[config.mk]
export PLATFORM = asap7
export DESIGN_NAME = nios_qsys_cpu_mulx_seq_flat
export DESIGN_NICKNAME = d
export VERILOG_FILES = /design/src/rtl/nios_qsys_cpu_mulx_seq_if.sv /design/src/rtl/nios_qsys_cpu_mulx_seq.sv /design/src/flat_wrapper.sv
export SDC_FILE = /design/constraint.sdc
export NUM_CORES = 1
export LEC_CHECK = 0
export BUFFER_PORTS_ARGS = -buffer_cell BUFx4_ASAP7_75t_R
export CORE_AREA = 1 1 25.5 25.7
export CORNER = TC
export CTS_CLUSTER_SIZE = 28
export DETAILED_ROUTE_END_ITERATION = 7
export DIE_AREA = 0 0 26.5 26.7
export PLACE_DENSITY = 0.78
export SETUP_SLACK_MARGIN = 10.0
export SKIP_CTS_REPAIR_TIMING = 1
export SLEW_MARGIN = 20
export SYNTH_ARGS = -nofsm -noshare
export SYNTH_HDL_FRONTEND = slang
export SYNTH_SLANG_ARGS = --single-unit
[constraint.sdc]
# times in ps, capacitances in fF
create_clock -name clk -period 3330 [get_ports clk]
set_input_delay 499.5 -clock clk [delete_from_list [all_inputs] [get_ports clk]]
set_output_delay 499.5 -clock clk [all_outputs]
set_load 0.5 [all_outputs]
[src/rtl/nios_qsys_cpu_mulx_seq_if.sv]
// Request/response bundle between the memory-stage pipeline and the
// sequential 32x32 multiply unit.
interface nios_qsys_cpu_mulx_seq_if;
  // Handshake: M_mulx_start is a request strobe that is taken only when the
  // unit is ready (busy low); a request seen while busy is dropped, not
  // queued. M_mulx_done pulses for one cycle with M_mulx_result valid in
  // that cycle. The result then holds until the next completion.
  logic        M_mulx_start;
  logic [1:0]  M_mulx_op;
  logic [31:0] M_mulx_src1;
  logic [31:0] M_mulx_src2;
  logic        M_mulx_busy;
  logic        M_mulx_done;
  logic [31:0] M_mulx_result;

  modport master (
    output M_mulx_start, M_mulx_op, M_mulx_src1, M_mulx_src2,
    input  M_mulx_busy, M_mulx_done, M_mulx_result
  );

  modport slave (
    input  M_mulx_start, M_mulx_op, M_mulx_src1, M_mulx_src2,
    output M_mulx_busy, M_mulx_done, M_mulx_result
  );
endinterface

[src/rtl/nios_qsys_cpu_mulx_seq.sv]
// Sequential 32x32 multiply built from four passes through one registered
// 16x16 unsigned multiplier, with signed high-word correction at the end.
module nios_qsys_cpu_mulx_seq (
  input  logic                      clk,
  input  logic                      reset,
  nios_qsys_cpu_mulx_seq_if.slave   bus,
  output logic [2:0]                dbg_state
);

  typedef enum logic [2:0] {
    S_IDLE = 3'd0,
    S_ISS0 = 3'd1,
    S_ISS1 = 3'd2,
    S_ISS2 = 3'd3,
    S_ISS3 = 3'd4,
    S_ACC  = 3'd5,
    S_FIX  = 3'd6,
    S_DONE = 3'd7
  } state_t;

  state_t      state;
  logic [31:0] src1_q;
  logic [31:0] src2_q;
  logic [1:0]  op_q;
  logic [31:0] mul_p;
  logic [63:0] acc;
  logic        busy_q;
  logic        done_q;
  logic [31:0] result_q;

  logic [15:0] mul_a;
  logic [15:0] mul_b;
  logic [31:0] prod;
  logic [63:0] addend;
  logic [63:0] sub_src1;
  logic [63:0] sub_src2;
  logic [63:0] acc_fixed;

  assign bus.M_mulx_busy   = busy_q;
  assign bus.M_mulx_done   = done_q;
  assign bus.M_mulx_result = result_q;
  assign dbg_state         = state;

  // Operand halves fed to the shared multiplier in each issue state.
  always_comb begin
    mul_a = 16'h0;
    mul_b = 16'h0;
    case (state)
      S_ISS0: begin mul_a = src1_q[15:0];  mul_b = src2_q[15:0];  end
      S_ISS1: begin mul_a = src1_q[31:16]; mul_b = src2_q[15:0];  end
      S_ISS2: begin mul_a = src1_q[15:0];  mul_b = src2_q[31:16]; end
      S_ISS3: begin mul_a = src1_q[31:16]; mul_b = src2_q[31:16]; end
      default: begin mul_a = 16'h0; mul_b = 16'h0; end
    endcase
  end

  assign prod = {16'h0, mul_a} * {16'h0, mul_b};

  // mul_p holds the product issued one state earlier, so its weight is
  // decided by the state that consumes it.
  always_comb begin
    addend = 64'h0;
    case (state)
      S_ISS1:         addend = {32'h0, mul_p};
      S_ISS2, S_ISS3: addend = {16'h0, mul_p, 16'h0};
      S_ACC:          addend = {mul_p, 32'h0};
      default:        addend = 64'h0;
    endcase
  end

  // Unsigned product minus 2^32*other operand for each negative signed input.
  assign sub_src1  = (op_q[1] && src1_q[31]) ? {src2_q, 32'h0} : 64'h0;
  assign sub_src2  = ((op_q == 2'b11) && src2_q[31]) ? {src1_q, 32'h0} : 64'h0;
  assign acc_fixed = acc - sub_src1 - sub_src2;

  always_ff @(posedge clk) begin
    if (reset) begin
      state    <= S_IDLE;
      src1_q   <= 32'h0;
      src2_q   <= 32'h0;
      op_q     <= 2'b00;
      mul_p    <= 32'h0;
      acc      <= 64'h0;
      busy_q   <= 1'b0;
      done_q   <= 1'b0;
      result_q <= 32'h0;
    end else begin
      done_q <= 1'b0;
      case (state)
        S_IDLE, S_DONE: begin
          if (bus.M_mulx_start) begin
            src1_q <= bus.M_mulx_src1;
            src2_q <= bus.M_mulx_src2;
            op_q   <= bus.M_mulx_op;
            acc    <= 64'h0;
            busy_q <= 1'b1;
            state  <= S_ISS0;
          end else begin
            state  <= S_IDLE;
          end
        end
        S_ISS0: begin
          mul_p <= prod;
          state <= S_ISS1;
        end
        S_ISS1: begin
          mul_p <= prod;
          acc   <= acc + addend;
          state <= S_ISS2;
        end
        S_ISS2: begin
          mul_p <= prod;
          acc   <= acc + addend;
          state <= S_ISS3;
        end
        S_ISS3: begin
          mul_p <= prod;
          acc   <= acc + addend;
          state <= S_ACC;
        end
        S_ACC: begin
          acc   <= acc + addend;
          state <= S_FIX;
        end
        S_FIX: begin
          acc      <= acc_fixed;
          result_q <= (op_q == 2'b00) ? acc_fixed[31:0] : acc_fixed[63:32];
          busy_q   <= 1'b0;
          done_q   <= 1'b1;
          state    <= S_DONE;
        end
        default: state <= S_IDLE;
      endcase
    end
  end

endmodule

[src/flat_wrapper.sv]
// flat-port wrapper written by rule: the top's interface ports become plain ports
module nios_qsys_cpu_mulx_seq_flat 
  (clk, reset, dbg_state, bus_M_mulx_start, bus_M_mulx_op, bus_M_mulx_src1, bus_M_mulx_src2, bus_M_mulx_busy, bus_M_mulx_done, bus_M_mulx_result);
  nios_qsys_cpu_mulx_seq_if bus_i ();
  input  logic clk;
  input  logic reset;
  output logic [2:0] dbg_state;
  input wire logic [$bits(bus_i.M_mulx_start)-1:0] bus_M_mulx_start;
  input wire logic [$bits(bus_i.M_mulx_op)-1:0] bus_M_mulx_op;
  input wire logic [$bits(bus_i.M_mulx_src1)-1:0] bus_M_mulx_src1;
  input wire logic [$bits(bus_i.M_mulx_src2)-1:0] bus_M_mulx_src2;
  output wire logic [$bits(bus_i.M_mulx_busy)-1:0] bus_M_mulx_busy;
  output wire logic [$bits(bus_i.M_mulx_done)-1:0] bus_M_mulx_done;
  output wire logic [$bits(bus_i.M_mulx_result)-1:0] bus_M_mulx_result;
  assign bus_i.M_mulx_start = bus_M_mulx_start;
  assign bus_i.M_mulx_op = bus_M_mulx_op;
  assign bus_i.M_mulx_src1 = bus_M_mulx_src1;
  assign bus_i.M_mulx_src2 = bus_M_mulx_src2;
  assign bus_M_mulx_busy = bus_i.M_mulx_busy;
  assign bus_M_mulx_done = bus_i.M_mulx_done;
  assign bus_M_mulx_result = bus_i.M_mulx_result;
  nios_qsys_cpu_mulx_seq u_core (.clk(clk), .reset(reset), .bus(bus_i), .dbg_state(dbg_state));
endmodule
## Word-level counts from Yosys, hierarchy flattened

Index checks and enable logic that the tools add are counted.

| word-level totals | value |
|---|---|
| flip-flop bits (word level) | 199 |
| input port bits | 69 |
| output and inout port bits | 37 |
| logic and storage cells | 51 |

| cells by class | value |
|---|---|
| add/sub/neg operators | 3 |
| $mul | 1 |
| equality and inequality tests | 9 |
| mux-type cells | 13 |
| reduce and logical (&&, ||, !) cells | 16 |

Operator list:

| cell | count |
|---|---|
| $pmux 64 s3 | 2 |
| $mux 64 | 3 |
| $sub 64x64->64 | 2 |
| $add 64x64->64 | 1 |
| $pmux 16 s2 | 2 |
| $mul 16x16->32 | 1 |
| $mux 32 | 1 |
| $pmux 3 s7 | 1 |
| $eq 3x3->1 const B | 4 |
| $reduce_or 2->1 | 5 |
| $reduce_or 4->1 | 2 |
| $eq 3x2->1 const B | 2 |
| $reduce_and 2->1 | 3 |
| $eq 3x1->1 const B | 1 |
| $logic_not 3->1 | 1 |
| $mux 1 | 3 |
| $reduce_bool 3->1 | 1 |
| $eq 2x2->1 const B | 1 |
| $logic_and 1x1->1 | 2 |
| $logic_not 2->1 | 1 |
| $ne 2x2->1 const B | 1 |
| $pmux 1 s2 | 1 |
| $reduce_bool 2->1 | 1 |

## Longest topological paths before layout

| logic depth | value |
|---|---|
| word-level depth | 5 |
| mapped depth | 35 |

## Worst setup path after synthesis

Ideal clock, no wire load.

| timing | value |
|---|---|
| path type | reg2reg |
| from | reg u_core.state[1] (netlist: u_core.dbg_state[1]) |
| to | reg u_core.mul_p[29] |
| setup time | 21.5 ps |
| arrival | 1106.2 ps |
| data required time | 3308.5 ps |
| path slack | 2202.3 ps |
| stages on the path, launching flop included | 33 |
| path buffers | 5 |
| clock period less this slack | 1127.7 ps |
| path through | DFFHQNx1 BUFx3 BUFx2 XOR2x2 NAND2x1 BUFx2 BUFx2 OAI22x1 BUFx2 AND2x2 FAx1 INVx1 FAx1 INVx1 FAx1 INVx1 FAx1 INVx1 FAx1 INVx1 FAx1 XOR2x2 INVx1 OR4x1 OA211x2 OA222x2 AOI211x1 AO21x1 AO221x1 NAND2x1 AND3x1 OR3x1 AOI21x1 |

| on the way | value |
|---|---|
| word-level cells in the longest chain between the ends | 4 |

Ends and longest elaborated chain:

| element | line | source |
|---|---|---|
| start: declaration | nios_qsys_cpu_mulx_seq.sv:21 | `state_t state;` |
| start signal: assignment | nios_qsys_cpu_mulx_seq.sv:78 | `state <= S_IDLE;` |
| start signal: assignment | nios_qsys_cpu_mulx_seq.sv:97 | `state <= S_ISS0;` |
| start signal: assignment | nios_qsys_cpu_mulx_seq.sv:99 | `state <= S_IDLE;` |
| $eq 3x1->1, or another cell as far along | nios_qsys_cpu_mulx_seq.sv:48, nios_qsys_cpu_mulx_seq.sv:89 |  |
| $reduce_or 2->1 (no line) | n/a |  |
| $pmux 16 s2 | nios_qsys_cpu_mulx_seq.sv:48 | `case (state)` |
| $mul 16x16->32 | nios_qsys_cpu_mulx_seq.sv:57 | `assign prod = {16'h0, mul_a} * {16'h0, mul_b};` |
| end signal: assignment | nios_qsys_cpu_mulx_seq.sv:103 | `mul_p <= prod;` |
| end signal: assignment | nios_qsys_cpu_mulx_seq.sv:107 | `mul_p <= prod;` |
| end signal: assignment | nios_qsys_cpu_mulx_seq.sv:112 | `mul_p <= prod;` |
| end: declaration | nios_qsys_cpu_mulx_seq.sv:25 | `logic [31:0] mul_p;` |

Parallel ways exist; a longest one is shown, timed or not.
A chain may end at the register's enable or synchronous reset.

## Worst setup path after layout

| timing | value |
|---|---|
| from | reg u_core.state[0] (netlist: u_core.dbg_state[0]) |
| to | reg u_core.mul_p[30] |

The elaborated chain is that of the path after synthesis.

==> flow_summary.json <==
{
  "fmax_mhz": 776,
  "synth.cell_area_um2": 363,
  "r2r-start": "u_core.dbg_state[0]",
  "yosysUniqueCellTypes": 46,
  "cp-end-kind": "register",
  "peakVddDrop_mv": 0.547,
  "ios": 106,
  "p_int_mw": 0.245,
  "power_leakage_nw": 387,
  "synth.largest_area_cell": "DFFHQNx1",
  "ys_seq_elements": 199,
  "postLayoutCoreUtil_pct": 62.6,
  "wl_mm": 8.74,
  "final_antenna_net_count": 0,
  "wl_per_cell_um": 2.72,
  "status": "completed",
  "holdPathEnd": "u_core.bus.M_mulx_result[27]",
  "hold_depth": 1,
  "die-area_um2": 708,
  "final_area_um2": 376,
  "setup_ws_ps": 2042,
  "max_stage_delay_ps": 131,
  "drive_gt1_share_pct": 45.1,
  "slew_violations": 0,
  "r2r_end": "u_core.mul_p[30]",
  "cp.arrival_ps": 1355,
  "rsz0062_at_grt": "no",
  "placed_cells": 3184,
  "setup_viol": 0,
  "vias": 26800,
  "worstPathRequired_ps": 3397,
  "syn_inst": 3043,
  "grt_remaining_overflow": 0,
  "die_y_um": 26.7,
  "cap_violations": 0,
  "synth_ff_type": "DFFHQNx1",
  "clock_sinks": 199,
  "cts_root_buffer": "BUFx8",
  "skew_ps": 12.4,
  "diodes": 0,
  "clk_latency_ps": 88,
  "hold_viol_final": 0,
  "max_slew_margin_pct": 19.0,
  "crit_type": "register to register",
  "dp_hpwl_mm": 7.05,
  "synth_seq_area_share_pct": 16.0,
  "tns_ps": 0,
  "worst_slew_pin_slew_ps": 259,
  "worst-r2r-setup-slack_ps": 2042,
  "die_w_um": 26.5,
  "critPathLaunchType": "register",
  "fin_crit_sh_pct": 38.7,
  "io_buffer_count": 105,
  "syn-num-nets": 3334,
  "pwr-share-clk_pct": 15.8,
  "ff2ff_path_depth": 28,
  "avgSynthCellArea_um2": 0.119,
  "drt_iter0_markers": 877,
  "combPwrFrac_pct": 58.7,
  "min_period_ps": 1288,
  "synth_area_leaders": "DFFHQNx1 (16%), FAx1 (12%), XNOR2x2 (8.7%)",
  "placed_area_um2": 368,
  "nFillCells": 3039,
  "grt_max_degree": 90,
  "pwr_density_cell_nw_per_um2": 1190,
  "cp_common_cell": "FAx1",
  "cts_tree": "done",
  "total_power_mw": 0.447,
  "ys.warnings.count": 1,
  "synthArstFlopShare_pct": 0,
  "start_util_pct": 60.4,
  "areaGrowthSynthToFinish_pct": 3.73,
  "grt_pass1_wl_mm": 13.4,
  "yosysTopAreaCellShare_pct": 16.0,
  "grt_pass1_vias": 24100,
  "drt_pass1_iterations": 4,
  "p_sw_mw": 0.201,
  "netSwitchingFraction_pct": 45.0,
  "viasPerCell": 8.32,
  "rows": 91,
  "cts-htree-levels": 4,
  "nets": 3314,
  "fin_hold_ws_ps": 52.2,
  "hp-class": "register to register",
  "cts.path.max_buffers": 2,
  "crit_fanout": 34,
  "core_um2": 601,
  "hp-start": "u_core.bus.M_mulx_result[27]",
  "power_frac_seq_pct": 25.5,
  "drc": 0,
  "grt.total_usage_pct": 15.0,
  "crit_slowest_cell": "NAND2x1",
  "cts_made_buffers": 17,
  "instances_no_fill": 3217,
  "gp_congestion": 0.654,
  "place_ws_ps": 2052,
  "path_clk_slew_ps": 15
}
[layout make-up]
class | count | area, um^2 | share of cell area [%]
Multi-Input combinational cell | 2291 | 275 | 73.2
Clock inverter | 11 | 2.32 | 0.616
Sequential cell | 199 | 58.0 | 15.4
Clock buffer | 20 | 5.70 | 1.51
Timing Repair Buffer | 123 | 12.6 | 3.34
Tap cell | 182 | 5.31 | 1.41
Inverter | 391 | 17.1 | 4.55
[placed cells by master (no fill, tap or decap), types with 11 or more instances in the layout]
cell / n
AND2x2: 282
AND4x1: 11
OA22x2: 57
OR3x1: 119
BUFx3: 13
FAx1: 222
OR2x2: 186
AO221x1: 22
NOR2x1: 90
AO21x1: 124
INVx1: 389
XNOR2x2: 197
OR4x1: 22
BUFx16f: 16
MAJx2: 103
OAI21x1: 23
AOI21x1: 35
NAND2x1: 229
BUFx4: 105
AOI211x1: 16
DFFHQNx1: 199
OAI22x1: 66
AND3x1: 57
OA21x2: 137
XOR2x2: 98
OA211x2: 120
[power groups by stage]
stage                     Clock, mW  Combinational [mW]  Sequential (mW)
final                        0.0707               0.262            0.114
after global routing         0.0731               0.270            0.114
after CTS                    0.0708               0.258            0.113
after detailed placement          0               0.257            0.116
after global placement            0               0.254            0.115
after floorplan                   0               0.229            0.109
[synth_stat cells (8+ instances only)]
master / number
AND2x2: 282
AND3x1: 57
AND4x1: 11
AO21x1: 124
AO221x1: 22
AOI211x1: 16
AOI21x1: 35
BUFx2: 153
DFFHQNx1: 199
FAx1: 222
INVx1: 390
MAJx2: 103
NAND2x1: 229
NOR2x1: 90
OA211x2: 120
OA21x2: 137
OA222x2: 9
OA22x2: 57
OAI21x1: 23
OAI22x1: 66
OR2x2: 186
OR3x1: 119
OR4x1: 22
OR5x1: 8
XNOR2x2: 197
XOR2x2: 98
[registers in the layout, indices dropped and copies added, names as in the netlist]
signal and count:
u_core.acc 64, u_core.bus.M_mulx_busy 1, u_core.bus.M_mulx_done 1, u_core.bus.M_mulx_result 32, u_core.dbg_state 3, u_core.mul_p 32
u_core.op_q 2, u_core.src1_q 32, u_core.src2_q 32
[routing by layer]
metal  up-vias  global-route usage (%)  wire, um
M1        9515                       -         -
M2       15000                    34.6      2930
M3        2091                    30.6      4350
M4         186                    3.68      1150
M5          11                    3.89       274
M6           6                  0.0965        13
M7           -                   0.414        29
[how the worst max path moves through the flow]
stage          depth (start not counted)  slack, ps                start               end
3_3_place_gp                          28       2070  u_core.dbg_state[0]  u_core.mul_p[30]
6_report                              28       2042  u_core.dbg_state[0]  u_core.mul_p[30]
5_1_grt                               27       1987  u_core.dbg_state[0]  u_core.mul_p[29]
2_1_floorplan                         32       2202  u_core.dbg_state[1]  u_core.mul_p[29]
3_5_place_dp                          28       2052  u_core.dbg_state[0]  u_core.mul_p[30]
4_1_cts                               28       2054  u_core.dbg_state[0]  u_core.mul_p[30]
[critical path, delay by kind of cell (launching register included)]
kind / cells / cell delay (ps)
adders and majority gates: 8 / 431
AOI/OAI and AO/OA: 8 / 269
and+or+nand+nor: 4 / 219
buffers and inverters: 6 / 197
xor gates and xnor gates: 2 / 88
DFF: 1 / 50
[cells by family (layout without fill, tap and decap cells)]
group	count (synthesis)	count (layout)	synth area share, %
buffers and inverters	553	545	8.13
adders and majority gates	325	325	16.2
AOI/OAI and AO/OA	645	645	21.2
DFF	199	199	16.0
xor gates and xnor gates	299	299	13.2
and+or+nand+nor	1022	1022	25.2
Note: power is estimated with default switching activity, not from simulation.
